The PDK used here is IHP SG13G2 with a modified .lib file: the timing, capacitance and power values were changed, while the .lef, .gds and wire RC files are unchanged. All results below are for the modified .lib, and differ from what the original PDK gives.

`src/rtl/bin2bcd_ld.sv`:
```
// bin2bcd_ld: sequential binary-to-BCD converter (shift-add-3, one bit per clock).
// It presents the result as parallel-load data and a load strobe for a decade counter chain.
module bin2bcd_ld #(
    parameter int BIN_W  = 14,
    parameter int DIGITS = 4
) (
    input  logic                  CLK,
    input  logic                  CDN,
    input  logic                  START,
    input  logic [BIN_W-1:0]      BIN,
    output logic                  BUSY,
    output logic                  DONE,
    output logic                  LD,
    output logic [4*DIGITS-1:0]   BCD,
    output logic                  OVF
);

    localparam int BW = 4 * DIGITS;
    localparam int CW = $clog2(BIN_W + 1);

    function automatic logic [63:0] pow10(input int n);
        logic [63:0] r;
        r = 64'd1;
        for (int i = 0; i < n; i++) r = r * 64'd10;
        return r;
    endfunction

    localparam logic [63:0]   MAXV  = pow10(DIGITS) - 64'd1;
    localparam logic [BW-1:0] NINES = {DIGITS{4'h9}};
    localparam logic [CW-1:0] LAST  = CW'(BIN_W - 1);

    typedef enum logic [1:0] {S_IDLE, S_CONV, S_DONE} state_t;

    state_t          state_q;
    logic [BIN_W-1:0] sr_q, sr_d;
    logic [BW-1:0]   acc_q, acc_d, adj;
    logic [CW-1:0]   cnt_q;
    logic            ovf_pend_q;
    logic            busy_q, done_q, ovf_q;
    logic [BW-1:0]   bcd_q;

    // One double-dabble step: add 3 to every digit >= 5 independently, then shift in the next MSB.
    // The top accumulator bit falls off; that only happens when the value overflows, which is already flagged.
    always_comb begin
        adj = acc_q;
        for (int d = 0; d < DIGITS; d++) begin
            if (acc_q[4*d +: 4] >= 4'd5) adj[4*d +: 4] = acc_q[4*d +: 4] + 4'd3;
        end
        acc_d = {adj[BW-2:0], sr_q[BIN_W-1]};
        sr_d  = {sr_q[BIN_W-2:0], 1'b0};
    end

    // Control FSM and all datapath/output registers; reset aborts any conversion silently.
    always_ff @(posedge CLK) begin
        if (!CDN) begin
            state_q    <= S_IDLE;
            sr_q       <= '0;
            acc_q      <= '0;
            cnt_q      <= '0;
            ovf_pend_q <= 1'b0;
            busy_q     <= 1'b0;
            done_q     <= 1'b0;
            ovf_q      <= 1'b0;
            bcd_q      <= '0;
        end else begin
            case (state_q)
                S_IDLE: begin
                    if (START) begin
                        sr_q       <= BIN;
                        acc_q      <= '0;
                        cnt_q      <= '0;
                        // Overflow decided from the captured value; published only at DONE.
                        ovf_pend_q <= ({{(64-BIN_W){1'b0}}, BIN} > MAXV);
                        busy_q     <= 1'b1;
                        state_q    <= S_CONV;
                    end
                end
                S_CONV: begin
                    sr_q  <= sr_d;
                    acc_q <= acc_d;
                    cnt_q <= cnt_q + 1'b1;
                    if (cnt_q == LAST) begin
                        bcd_q   <= ovf_pend_q ? NINES : acc_d;
                        ovf_q   <= ovf_pend_q;
                        done_q  <= 1'b1;
                        state_q <= S_DONE;
                    end
                end
                S_DONE: begin
                    busy_q  <= 1'b0;
                    done_q  <= 1'b0;
                    state_q <= S_IDLE;
                end
                default: begin
                    busy_q  <= 1'b0;
                    done_q  <= 1'b0;
                    state_q <= S_IDLE;
                end
            endcase
        end
    end

    assign BUSY = busy_q;
    assign DONE = done_q;
    assign LD   = done_q;
    assign BCD  = bcd_q;
    assign OVF  = ovf_q;

endmodule
```
`config.mk`:
```
export PLATFORM = ihp-sg13g2
export DESIGN_NAME = bin2bcd_ld
export DESIGN_NICKNAME = d
export VERILOG_FILES = /design/src/rtl/bin2bcd_ld.sv
export SDC_FILE = /design/constraint.sdc
export NUM_CORES = 1
export LEC_CHECK = 0
export ABC_AREA = 1
export BUFFER_PORTS_ARGS = -buffer_cell sg13g2_buf_2
export CORE_MARGIN = 35
export CORE_UTILIZATION = 53
export CTS_CLUSTER_SIZE = 8
export DETAILED_ROUTE_END_ITERATION = 8
export LIB_FILES = /design/modified/sg13g2_stdcell_typ_1p20V_25C.lib
export PLACE_DENSITY = 0.84
export RECOVER_POWER = 100
export SLEW_MARGIN = 30
export SYNTH_ARGS = -nofsm -noshare
export SYNTH_HDL_FRONTEND = slang
export SYNTH_SLANG_ARGS = --single-unit
```
`constraint.sdc`:
```
create_clock -name CLK -period 0.95 [get_ports CLK]
set_input_delay 0.1425 -clock CLK [delete_from_list [all_inputs] [get_ports CLK]]
set_output_delay 0.1425 -clock CLK [all_outputs]
set_load 0.01 [all_outputs]
```
`ihp-sg13g2_excerpts/config.mk`:
```
# Some lines of ihp-sg13g2/config.mk
# The design's config.mk overrides what is set with ?=.
export DONT_USE_CELLS += \
sg13g2_lgcp_1 \
sg13g2_sighold \
sg13g2_slgcp_1 \
sg13g2_dfrbp_2
export IO_PLACER_V ?= Metal2
export IO_PLACER_H ?= Metal3
export CORE_MARGIN ?= 17.5
export PLACE_DENSITY ?= 0.65
export MIN_ROUTING_LAYER    ?= Metal2
export MAX_ROUTING_LAYER    ?= Metal5
```
`ihp-sg13g2_excerpts/tech.lef`:
```
# Some lines of ihp-sg13g2/lef/sg13g2_tech.lef
LAYER Metal2
  TYPE ROUTING ;
  DIRECTION VERTICAL ;
  PITCH 0.48 ;
  WIDTH 0.20 ;
END Metal2
LAYER Metal3
  TYPE ROUTING ;
  DIRECTION HORIZONTAL ;
  PITCH 0.42 ;
  WIDTH 0.20 ;
END Metal3
LAYER Metal4
  TYPE ROUTING ;
  DIRECTION VERTICAL ;
  PITCH 0.48 ;
  WIDTH 0.20 ;
END Metal4
LAYER Metal5
  TYPE ROUTING ;
  DIRECTION HORIZONTAL ;
  PITCH 0.42 ;
  WIDTH 0.20 ;
END Metal5
# Some lines of ihp-sg13g2/lef/sg13g2_stdcell.lef
SITE CoreSite
  CLASS CORE ;
  SIZE 0.48 BY 3.78 ;
END CoreSite
```
`ihp-sg13g2_excerpts/setRC.tcl`:
```
# Some lines of ihp-sg13g2/setRC.tcl
# Resistance in kohm and capacitance in pF, per um of wire. Final timing uses extracted values instead.
set_layer_rc -layer Metal2 -resistance 2.53519E-03 -capacitance 1.69121E-04
set_layer_rc -layer Metal3 -resistance 1.54329E-03 -capacitance 1.82832E-04
set_layer_rc -layer Metal4 -resistance 6.31424E-04 -capacitance 1.66454E-04
set_layer_rc -layer Metal5 -resistance 6.84051E-04 -capacitance 8.57431E-05
set_wire_rc -signal -resistance 2.07259E-03 -capacitance 1.73072E-04
set_wire_rc -clock -resistance 2.48603E-03 -capacitance 1.44812E-04
```
`ihp-sg13g2_excerpts/modified/cells.lib`:
```
/* modified .lib (not the original values) */
/* Excerpt of the modified library that the flow read. Cells: for some kinds of gate, the type with
   the most total area after synthesis (run 1). Some cells of the worst setup path after synthesis
   (run 1) are included. Some of that path's arcs have their delay table, with only the index points
   near the path's slews and loads. The other tables are samples, cut to their first index points.
   Other cells, attributes and tables are omitted. */
/* /design/modified/sg13g2_stdcell_typ_1p20V_25C.lib (modified) */
library (sg13g2_stdcell_typ_1p20V_25C) {
  delay_model : table_lookup;
  capacitive_load_unit (1,pf);
  leakage_power_unit : "1pW";
  time_unit : "1ns";
  voltage_unit : "1V";
  input_threshold_pct_fall : 50;
  input_threshold_pct_rise : 50;
  nom_voltage : 1.2;
  output_threshold_pct_fall : 50;
  output_threshold_pct_rise : 50;
  slew_lower_threshold_pct_fall : 20;
  slew_lower_threshold_pct_rise : 20;
  slew_upper_threshold_pct_fall : 80;
  slew_upper_threshold_pct_rise : 80;
  power_lut_template (POWER_7x7ds1) {
    variable_1 : input_transition_time;
    variable_2 : total_output_net_capacitance;
  }
  lu_table_template (TIMING_DELAY_7x7ds1) {
    variable_1 : input_net_transition;
    variable_2 : total_output_net_capacitance;
  }
  power_lut_template (passive_POWER_7x1ds1) {
    variable_1 : input_transition_time;
  }
  cell (sg13g2_a21oi_1) {
    area : 9.072;
    cell_leakage_power : 183.163;
    pin (Y) {
      direction : "output";
      function : "!((A1*A2)+B1)";
      max_capacitance : 0.3;
      timing () {
        related_pin : "A1";
        timing_sense : negative_unate;
        timing_type : combinational;
        cell_rise (TIMING_DELAY_7x7ds1) {
          index_1 ("0.0186, 0.0966, 0.174");
          index_2 ("0.001, 0.0234");
          values ( \
            "0.0614524, 0.234101", \
            "0.0951686, 0.276622", \
            "0.113625, 0.312372" \
          );
        }
      }
    }
    pin (A1) {
      direction : "input";
      capacitance : 0.00325503;
      rise_capacitance : 0.00322479;
      fall_capacitance : 0.00328527;
    }
    pin (A2) {
      direction : "input";
      capacitance : 0.00329345;
      rise_capacitance : 0.00334349;
      fall_capacitance : 0.00324341;
    }
    pin (B1) {
      direction : "input";
      capacitance : 0.00310855;
      rise_capacitance : 0.0031847;
      fall_capacitance : 0.00303241;
    }
  }
  cell (sg13g2_buf_1) {
    area : 7.2576;
    cell_leakage_power : 217.324;
    pin (X) {
      direction : "output";
      function : "A";
      max_capacitance : 0.3;
    }
    pin (A) {
      direction : "input";
      capacitance : 0.0024671;
      rise_capacitance : 0.00249908;
      fall_capacitance : 0.00243511;
    }
  }
  cell (sg13g2_buf_8) {
    area : 23.5872;
    pin (X) {
      direction : "output";
      function : "A";
      max_capacitance : 2.4;
      timing () {
        related_pin : "A";
        timing_sense : positive_unate;
        timing_type : combinational;
        cell_rise (TIMING_DELAY_7x7ds1) {
          index_1 ("0.0186, 0.0966");
          index_2 ("0.001, 0.1872");
          values ( \
            "0.0424615, 0.0978204", \
            "0.0711957, 0.127448" \
          );
        }
      }
    }
    pin (A) {
      direction : "input";
      capacitance : 0.0093367;
      rise_capacitance : 0.00949265;
      fall_capacitance : 0.00918076;
    }
  }
  cell (sg13g2_dfrbpq_1) {
    area : 48.9888;
    cell_leakage_power : 883.193;
    pin (Q) {
      direction : "output";
      function : "IQ";
      max_capacitance : 0.3;
      timing () {
        related_pin : "CLK";
        timing_sense : non_unate;
        timing_type : rising_edge;
        cell_rise (TIMING_DELAY_7x7ds1) {
          index_1 ("0.0186, 0.0966");
          index_2 ("0.001, 0.0234");
          values ( \
            "0.126613, 0.17946", \
            "0.157045, 0.210359" \
          );
        }
      }
    }
    pin (CLK) {
      direction : "input";
      capacitance : 0.00282507;
      rise_capacitance : 0.00302874;
      fall_capacitance : 0.00258746;
      internal_power () {
        rise_power (passive_POWER_7x1ds1) {
          index_1 ("0.0186, 0.0966");
          values ( \
            "0.00684902, 0.00660951" \
          );
        }
      }
    }
    pin (D) {
      direction : "input";
      capacitance : 0.00144801;
      rise_capacitance : 0.00143772;
      fall_capacitance : 0.00145831;
    }
    pin (RESET_B) {
      direction : "input";
      capacitance : 0.00518839;
      rise_capacitance : 0.00519852;
      fall_capacitance : 0.00517995;
    }
    ff (IQ,IQN) {
      clear : "RESET_B'";
      clocked_on : "CLK";
      next_state : "D";
    }
  }
  cell (sg13g2_inv_1) {
    area : 5.4432;
    cell_leakage_power : 62.3732;
    pin (Y) {
      direction : "output";
      function : "!(A)";
      max_capacitance : 0.3;
      timing () {
        related_pin : "A";
        timing_sense : negative_unate;
        timing_type : combinational;
        cell_rise (TIMING_DELAY_7x7ds1) {
          index_1 ("0.0186, 0.0966, 0.174");
          index_2 ("0.001, 0.0234");
          values ( \
            "0.0250889, 0.103574", \
            "0.0485967, 0.155402", \
            "0.0603403, 0.196457" \
          );
        }
      }
      internal_power () {
        related_pin : "A";
        rise_power (POWER_7x7ds1) {
          index_1 ("0.0186, 0.0966, 0.174");
          index_2 ("0.001, 0.0234");
          values ( \
            "0.000789552, 0.00101532", \
            "0.000789318, 0.000889642", \
            "0.000884728, 0.000860678" \
          );
        }
      }
    }
    pin (A) {
      direction : "input";
      capacitance : 0.00364166;
      rise_capacitance : 0.00370738;
      fall_capacitance : 0.00357595;
    }
  }
  cell (sg13g2_nand2_1) {
    area : 7.2576;
    cell_leakage_power : 101.557;
    pin (Y) {
      direction : "output";
      function : "!(A*B)";
      max_capacitance : 0.3;
      internal_power () {
        related_pin : "B";
        rise_power (POWER_7x7ds1) {
          index_1 ("0.0186, 0.0966, 0.174");
          index_2 ("0.001, 0.0234, 0.039");
          values ( \
            "0.00170715, 0.00183627, 0.00181467", \
            "0.00157364, 0.00171714, 0.00172169", \
            "0.00167546, 0.00166317, 0.00169565" \
          );
        }
      }
    }
    pin (A) {
      direction : "input";
      capacitance : 0.00314566;
      rise_capacitance : 0.00319113;
      fall_capacitance : 0.0031002;
    }
    pin (B) {
      direction : "input";
      capacitance : 0.00324615;
      rise_capacitance : 0.00337467;
      fall_capacitance : 0.00311762;
    }
  }
  cell (sg13g2_nand3b_1) {
    area : 12.7008;
    pin (Y) {
      direction : "output";
      function : "!(!A_N*B*C)";
      max_capacitance : 0.3;
      timing () {
        related_pin : "B";
        timing_sense : negative_unate;
        timing_type : combinational;
        cell_fall (TIMING_DELAY_7x7ds1) {
          index_1 ("0.0966, 0.174");
          index_2 ("0.001, 0.0234, 0.039");
          values ( \
            "0.0769765, 0.214642, 0.303741", \
            "0.0931151, 0.244188, 0.334929" \
          );
        }
      }
    }
    pin (A_N) {
      direction : "input";
      capacitance : 0.00242259;
      rise_capacitance : 0.00245525;
      fall_capacitance : 0.00238992;
    }
    pin (B) {
      direction : "input";
      capacitance : 0.00324067;
      rise_capacitance : 0.00335588;
      fall_capacitance : 0.00312544;
    }
    pin (C) {
      direction : "input";
      capacitance : 0.00325893;
      rise_capacitance : 0.00339115;
      fall_capacitance : 0.0031267;
    }
  }
  cell (sg13g2_nor2_1) {
    area : 7.2576;
    cell_leakage_power : 114.434;
    pin (Y) {
      direction : "output";
      function : "!(A+B)";
      max_capacitance : 0.3;
    }
    pin (A) {
      direction : "input";
      capacitance : 0.00307109;
      rise_capacitance : 0.0030423;
      fall_capacitance : 0.00309987;
    }
    pin (B) {
      direction : "input";
      capacitance : 0.00294825;
      rise_capacitance : 0.0030227;
      fall_capacitance : 0.00287379;
    }
  }
  cell (sg13g2_nor3_2) {
    area : 16.3296;
    pin (Y) {
      direction : "output";
      function : "!(A+B+C)";
      max_capacitance : 0.6;
      timing () {
        related_pin : "C";
        timing_sense : negative_unate;
        timing_type : combinational;
        cell_rise (TIMING_DELAY_7x7ds1) {
          index_1 ("0.0186, 0.0966, 0.174");
          index_2 ("0.001, 0.0468");
          values ( \
            "0.0625022, 0.34226", \
            "0.093862, 0.381833", \
            "0.113118, 0.423155" \
          );
        }
      }
    }
    pin (A) {
      direction : "input";
      capacitance : 0.00581729;
      rise_capacitance : 0.00575085;
      fall_capacitance : 0.00588372;
    }
    pin (B) {
      direction : "input";
      capacitance : 0.00580932;
      rise_capacitance : 0.00580765;
      fall_capacitance : 0.00581097;
    }
    pin (C) {
      direction : "input";
      capacitance : 0.00562757;
      rise_capacitance : 0.00580058;
      fall_capacitance : 0.00545455;
    }
  }
  cell (sg13g2_o21ai_1) {
    area : 9.072;
    cell_leakage_power : 126.64;
    pin (Y) {
      direction : "output";
      function : "!((A1+A2)*B1)";
      max_capacitance : 0.3;
      timing () {
        related_pin : "A1";
        timing_sense : negative_unate;
        timing_type : combinational;
        cell_rise (TIMING_DELAY_7x7ds1) {
          index_1 ("0.0186, 0.0966");
          index_2 ("0.001, 0.0234");
          values ( \
            "0.0741941, 0.248226", \
            "0.105837, 0.284196" \
          );
        }
      }
    }
    pin (A1) {
      direction : "input";
      capacitance : 0.00310183;
      rise_capacitance : 0.00318705;
      fall_capacitance : 0.00301661;
    }
    pin (A2) {
      direction : "input";
      capacitance : 0.00307335;
      rise_capacitance : 0.00324534;
      fall_capacitance : 0.00290137;
    }
    pin (B1) {
      direction : "input";
      capacitance : 0.00295286;
      rise_capacitance : 0.00303565;
      fall_capacitance : 0.00287007;
    }
  }
  cell (sg13g2_tiehi) {
    area : 7.2576;
    cell_leakage_power : 117.294;
    pin (L_HI) {
      direction : "output";
      function : "1";
    }
  }
  cell (sg13g2_xnor2_1) {
    area : 14.5152;
    cell_leakage_power : 313.575;
    pin (Y) {
      direction : "output";
      function : "!(A^B)";
      max_capacitance : 0.3;
      timing () {
        related_pin : "A";
        timing_sense : non_unate;
        timing_type : combinational;
        cell_rise (TIMING_DELAY_7x7ds1) {
          index_1 ("0.0186, 0.0966, 0.174");
          index_2 ("0.001, 0.0234, 0.039");
          values ( \
            "0.056028, 0.192007, 0.284637", \
            "0.0843959, 0.22514, 0.318145", \
            "0.102019, 0.253758, 0.347566" \
          );
        }
      }
    }
    pin (A) {
      direction : "input";
      capacitance : 0.00758942;
      rise_capacitance : 0.00763422;
      fall_capacitance : 0.00754461;
    }
    pin (B) {
      direction : "input";
      capacitance : 0.00686922;
      rise_capacitance : 0.00689797;
      fall_capacitance : 0.00684046;
    }
  }
}
```
# results with the modified .lib
Use of the excerpt's cells after synthesis (run 1)

Cells by type:

| library cell    | count | area of all instances (sq um) |
|---|---|---|
| dfrbpq_1        | 56    | 2,743.4 |
| nand2_1         | 133   | 965.3 |
| inv_1           | 78    | 424.6 |
| o21ai_1         | 42    | 381.0 |
| a21oi_1         | 20    | 181.4 |
| buf_1           | 17    | 123.4 |
| xnor2_1         | 7     | 101.6 |
| nand3b_1        | 3     | 38.1 |
| nor2_1          | 4     | 29.0 |
| buf_8           | 1     | 23.6 |
| nor3_2          | 1     | 16.3 |
| tiehi           | 1     | 7.3 |
| other types (9) | 45    | 420.9 |
| all cells       | 408   | 5,455.9 |

Cell delays on the worst setup path before layout (run 1)

Ideal clock, no wire load.

Path kind: reg2reg
Clock arrival at the launching flip-flop: 0.0000 ns

Arcs:

| library cell | arc      | edges        | input transition (ns) | output load (pF) | cell delay (ns) |
|---|---|---|---|---|---|
| dfrbpq_1     | CLK to Q | rise to rise | 0.0000                | 0.0122           | 0.1458 |
| nand2_1      | A to Y   | rise to fall | 0.0488                | 0.0054           | 0.0562 |
| nor3_2       | C to Y   | fall to rise | 0.0459                | 0.0120           | 0.1415 |
| nand3b_1     | B to Y   | rise to fall | 0.1537                | 0.0130           | 0.1683 |
| inv_2        | A to Y   | fall to rise | 0.1365                | 0.0262           | 0.1172 |
| buf_8        | A to X   | rise to rise | 0.0964                | 0.0413           | 0.0833 |
| nand2_2      | A to Y   | rise to fall | 0.0281                | 0.0031           | 0.0333 |
| nand2_1      | A to Y   | fall to rise | 0.0316                | 0.0032           | 0.0312 |
| nand2_1      | A to Y   | rise to fall | 0.0289                | 0.0036           | 0.0420 |
| inv_1        | A to Y   | fall to rise | 0.0410                | 0.0014           | 0.0335 |

Arrival time: 0.8523 ns
Data required time: 0.8554 ns
Path slack: 0.0032 ns

# results with the modified .lib
==> key figures, run 1 <==
Worst setup path
  – Max FO, Critical Path: 3
  – WP data arrival: 1060 ps
  – WS Path Type: reg -> reg
  – CP Capture Type: register
  – Critical Path RT: 1020 ps
  – CP Launch Type: register

Global route
  – GR Overflow Total: 0
  – Global-route wire length before repair: 15,500 um
  – Number of global-route vias before repair: 2,602
  – GR Util All Layers: 0.0460
  – Initial antenna violation count: 0
  – Largest net degree at the start of global routing: 9

Yosys
  – Synth cell types: 21
  – Mean area per synthesized cell: 13.4 um^2
  – Mapped Cells: 408
  – Warnings, synthesis: 1
  – Seq/Total Area, Yosys: 0.503
  – Mapped Area: 5460 um^2
  – Yosys reg bits: 56

Place
  – Pre-CTS WS: -27.3 ps
  – Number of port buffers: 36
  – RD Place Congestion: between 0.5 and 0.6
  – Post-DP HPWL: 8030 um
  – Number of instances in the placed design: 520

Finish
  – Area Overhead vs Synth: 26.3%
  – Share of cells above drive strength 1: 0.178
  – Total of fill cells in the finished design: between 500 and 600
  – Inserted Diodes: 0
  – FF/Latch Area: about 2700 um^2
  – Area of the multi-input gates: 2230 um^2
  – Fin cells: about 540
  – Net count, final: 563

STA
  – Final Cycle Share: 1.04
  – Setup Viol. Count Final: 10
  – Fin. Hold Viols: 0
  – Max-fanout violation count: 0
  – Skew final: a little over 4 ps
  – Unrepaired setup endpoints after global routing: true
  – Period minus WS final: 986 ps
  – Final WS setup: -35.7 ps
  – Relative slew margins: 0.916
  – Maximum clock frequency: 1.01 GHz
  – Slew at the pin closest to its max-slew limit: 211 ps
  – Count of final max-slew check failures: 0

Flow run
  – Max_cap viols: 0

Detailed routing
  – Routed wl Metal4: 452 um
  – Final wirelength: 10,500 um
  – DR pass1 iterations: 4
  – DR vias/cell: 5.00
  – Antenna Nets Post-Route: 0
  – Metal2 wire length: 6080 um
  – Initial drt markers: 156
  – Routed WL per cell: approximately 19 um
  – Vias: approximately 2.7k
  – Metal3 wire length: 3980 um
  – DRC: 0

Floorplan
  – N_taps: 0
  – FP Rows: 26
  – Core area: 9950 um^2
  – I/O Pins: 37
  – Die Y: 171 um
  – Die ar.: 29,400 um^2
  – Effective utilization at floorplan: 0.548
  – Die Wd: roughly 170 um

CTS
  – Hold_buf cts: 0
  – Reg clk slew, reported paths: 40 ps
  – Num CTS Buffers: 9
  – Max Buffers Root-to-Sink: 2
  – Worst-Skew Late Latency: 180 ps
  – H-tree depth: 3
  – Root buf cell: buf_4
  – CTS tree: built
  – Clk sink count: 56

Hold path
  – Worst Hold Class: in -> reg

Pwr
  – Pwr Density: 448 nW/um^2
  – Tot Pwr: 0.00308 W
  – VDD IR max: ~9 mV
  – Leak: 414 nW

Status
  – Status: finished, violations left
  – Failing checks: setup timing
[worst max-delay path, stage by stage (launching register included)]
cell	delay [ps]
dfrbpq_1	150
inv_1	80
buf_1	70
o21ai_1	80
inv_1	80
buf_1	60
buf_1	70
nand2_2	50
nand2b_1	50
nand4_1	120
inv_1	60
[metal layers]
| layer | GRT usage | share of wire | up-vias |
|---|---|---|---|
| Metal5 | 0 | 0 | - |
| Metal2 | 0.124 | 0.58 | 1153 |
| Metal1 | - | - | 1489 |
| Metal3 | 0.0664 | 0.38 | 76 |
| Metal4 | 0 | 0.043 | 0 |
[final cells by class]
class                           instances  area share
Clock buffer                            9      0.0190
Multi-Input combinational cell        251       0.323
Timing Repair Buffer                   90       0.134
Inverter                               82      0.0669
Sequential cell                        56       0.398
Tie cell                               56      0.0590
[state kept, by name, summed over array words and instances (netlist names)]
register    flops
BCD            16
BUSY            1
DONE            1
OVF             1
acc_q          16
cnt_q           4
ovf_pend_q      1
sr_q           14
state_q         2
[stage by stage]
stage / hold slack (ps) / TNS, ps / util / instance area (um^2)
3_5_place_dp: 262 / -96.7 / 0.642 / 6390
5_1_grt: 150 / -3520 / 0.692 / 6890
3_3_place_gp: 262 / 0 / 0.642 / 6390
2_1_floorplan: 232 / 0 / - / 5860
6_report: 154 / -132 / 0.692 / 6890
4_1_cts: 144 / -13.0 / 0.659 / 6560
[timing repair]
action,in CTS,in global routing
resized for setup,6,56
pin swaps,1,12
setup buffers,3,12
endpoints found under the hold margin,0,0
setup endpoints to repair,12,38
[cells in the mapped netlist]
cell	count	share of area
nor4_1	1	0.0020
inv_1	78	0.078
o21ai_1	42	0.070
nor2_1	4	0.0053
buf_1	17	0.023
nand3_1	12	0.020
dfrbpq_1	56	0.50
nor3_2	1	0.0030
buf_8	1	0.0043
nand3b_1	3	0.0070
nor3_1	2	0.0033
xnor2_1	7	0.019
nand2b_1	19	0.032
nand4_1	1	0.0020
inv_4	2	0.0040
nand2_1	133	0.18
nor2b_1	1	0.0017
inv_2	2	0.0027
tiehi	1	0.0013
nand2_2	5	0.010
a21oi_1	20	0.033
[report_power, final]
| group | internal, W | switching (W) | total, W |
|---|---|---|---|
| logic | 0.000101 | 0.000215 | 0.000316 |
| clock network | 0.000221 | 0.000495 | 0.000716 |
| registers | 0.00203 | 0.0000261 | 0.00205 |
| total | 0.00235 | 0.000736 | 0.00308 |
[worst paths after layout]
check	cells past startpoint	startpoint	endpoint	slack, ps
max	10	state_q[1]	cnt_q[1]	-40
min	3	CDN	sr_q[0]	150
min reg2reg	2	ovf_pend_q	ovf_pend_q	260
max reg2reg	10	state_q[1]	cnt_q[1]	-40
[cells in the final DEF, fill, tap and decap left out, types with 7 or more instances in the layout]
cell / Yosys / layout
dfrbpq_1: 56 / 55
buf_4: 0 / 14
o21ai_1: 42 / 42
nand2_1: 133 / 110
buf_1: 17 / 46
inv_1: 78 / 76
buf_2: 0 / 31
nand3_1: 12 / 12
nand2b_1: 19 / 18
tiehi: 1 / 56
xnor2_1: 7 / 7
a21oi_1: 20 / 14
nand2_2: 5 / 28
[kinds of logic after synthesis]
| logic type | count (synthesis) | synth area share |
|---|---|---|
| compound gates | 62 | 0.103 |
| xor+xnor | 7 | 0.0186 |
| buf+inv | 100 | 0.111 |
| flops | 56 | 0.503 |
| other cells | 1 | 0.00133 |
| simple gates | 182 | 0.263 |
Power figures use the tool's default switching activity.
==> run 2, diff against run 1 <==
SETUP_SLACK_MARGIN = 0.4   (was default)
# results with the modified .lib
==> run 2 against run 1 <==
The run still ends with setup timing unresolved. Total power is 9.9% higher. Register-to-register slack worse by 96 ps. Global-route usage is 0.77 points higher. Setup slack worse by 96 ps. Clock power is 16% higher. Flip-flop and latch count stayed put. Non-clock buffer count is 57 higher. Clock skew is 4.9 ps higher. Cell area is 18% higher. First-iteration DRC count is 99% higher. Combinational power is 59% higher. Largest power group unchanged.
==> key figures, run 2 (synthesis gave the netlist of run 1 again) <==
Status
  – Status: finished, violations left
  – Failing checks: setup timing

Finish
  – Inserted Diodes: 0
  – Final core utilization: 0.817
  – Area Overhead vs Synth: 49.1%
  – Share of cells above drive strength 1: 0.341
  – Commonest non-fill, non-tap cell in the layout: inv_1
  – Fin cells: ~600
  – Most frequent cells in the layout: inv_1, nand2_2, nand2_1
  – Net count, final: 620

Flow run
  – Max_cap viols: 0

Worst setup path
  – Critical Path RT: 1010 ps
  – WP data arrival: 1140 ps
  – CP Capture Type: register
  – CP Launch Type: register
  – Max FO, Critical Path: 5
  – WS Path Type: reg -> reg

CTS
  – Clk sink count: 56
  – Num CTS Buffers: 9
  – Hold_buf cts: 0
  – Worst-Skew Late Latency: 180 ps
  – H-tree depth: 3
  – CTS tree: built
  – Max Buffers Root-to-Sink: 2
  – Root buf cell: buf_4
  – Reg clk slew, reported paths: 50 ps

STA
  – Setup Viol. Count Final: 21
  – Fin Setup TNS: -1280 ps
  – Period minus WS final: 1080 ps
  – Count of final max-slew check failures: 0
  – Relative slew margins: 0.899
  – Skew final: 9.06 ps
  – Unrepaired setup endpoints after global routing: true
  – Fin. Hold Viols: 0
  – Slew at the pin closest to its max-slew limit: 253 ps
  – Maximum clock frequency: between 0.9 and 1 GHz
  – Final WS setup: -132 ps
  – Max-fanout violation count: 0
  – Final Cycle Share: 1.14

Detailed routing
  – Vias: roughly 3.5k
  – Routed WL per cell: 25.7 um
  – DR pass1 iterations: 4
  – Antenna Nets Post-Route: 0
  – Final wirelength: 15,600 um
  – DR vias/cell: between 5 and 6
  – Initial drt markers: 311
  – DRC: 0

Floorplan
  – Die ar.: 29,400 um^2
  – Die Y: 171 um
  – N_taps: 0
  – FP Rows: 26
  – Effective utilization at floorplan: 0.548
  – I/O Pins: 37
  – Die Wd: 171 um
  – Core area: 9950 um^2

Global route
  – Largest net degree at the start of global routing: 9
  – Global-route wire length before repair: about 18,000 um
  – GR Util All Layers: 0.0537
  – Initial antenna violation count: 0
  – Number of global-route vias before repair: 2,936
  – GR Overflow Total: 0

Place
  – Post-DP HPWL: 7910 um
  – RD Place Congestion: 0.488
  – Number of port buffers: 36
  – Pre-CTS WS: 4.28 ps
  – Number of instances in the placed design: between 500 and 600

Pwr
  – Pwr Density: 417 nW/um^2
  – Tot Pwr: 0.00339 W
  – VDD IR max: 5.05 mV
  – Leak: 350 nW

Hold path
  – Worst Hold Class: in -> reg
## run 2: cell types whose count changed in the layout (fill, tap and decap cells not counted), sizes merged
| cell | before | now |
|---|---|---|
| buf | 99 | 162 |
## run 2: worst paths after layout
kind             from  endpoint  slack, ps  depth (start not counted)
min reg2reg   sr_q[8]   sr_q[8]        330                          2
max          cnt_q[2]   BCD[11]       -130                          9
max reg2reg  cnt_q[2]   BCD[11]       -130                          9
min               CDN   sr_q[3]        170                          3
## run 2: report_power, final
part / internal, W / switching, W / total, W
Combinational: 0.000194 / 0.000309 / 0.000503
Sequential: 0.00203 / 0.0000312 / 0.00206
Clock: 0.000267 / 0.000561 / 0.000828
## run 2: per-layer routing
| metal | track usage | routed length [um] |
|---|---|---|
| Metal5 | 0 | 58 |
| Metal2 | 0.153 | 8140 |
| Metal4 | 0.000305 | 2150 |
| Metal3 | 0.0708 | 5260 |
## run 2: critical path: stages (launching register included)
cell and delay [ps]:
dfrbpq_2 170, inv_2 40, nor3_2 170, buf_1 110, nand2_2 90, buf_2 80, buf_8 60, nand2b_1 30
nand2_1 70, a21oi_1 140
## run 2: cell type report
class	count	area, um^2
clock buffer	15	174
tie	56	406
inverter	82	483
timing repair buffer	147	1880
fill	339	1820
sequential	56	2770
multi-input combinational	251	2410
## run 2: timing repair
| item | 4_1_cts | 5_1_grt |
|---|---|---|
| pin swaps | 23 | 27 |
| setup buffers | 41 | 32 |
| setup endpoints to repair | 70 | 76 |
| resized for setup | 85 | 84 |
## run 2: through the flow
step                hold WS [ps]  instance area, um^2
finish                       169                 8130
global route                 181                 8130
CTS                          142                 7330
detailed placement           254                 6420
global placement             251                 6420
floorplan                    232                 5960
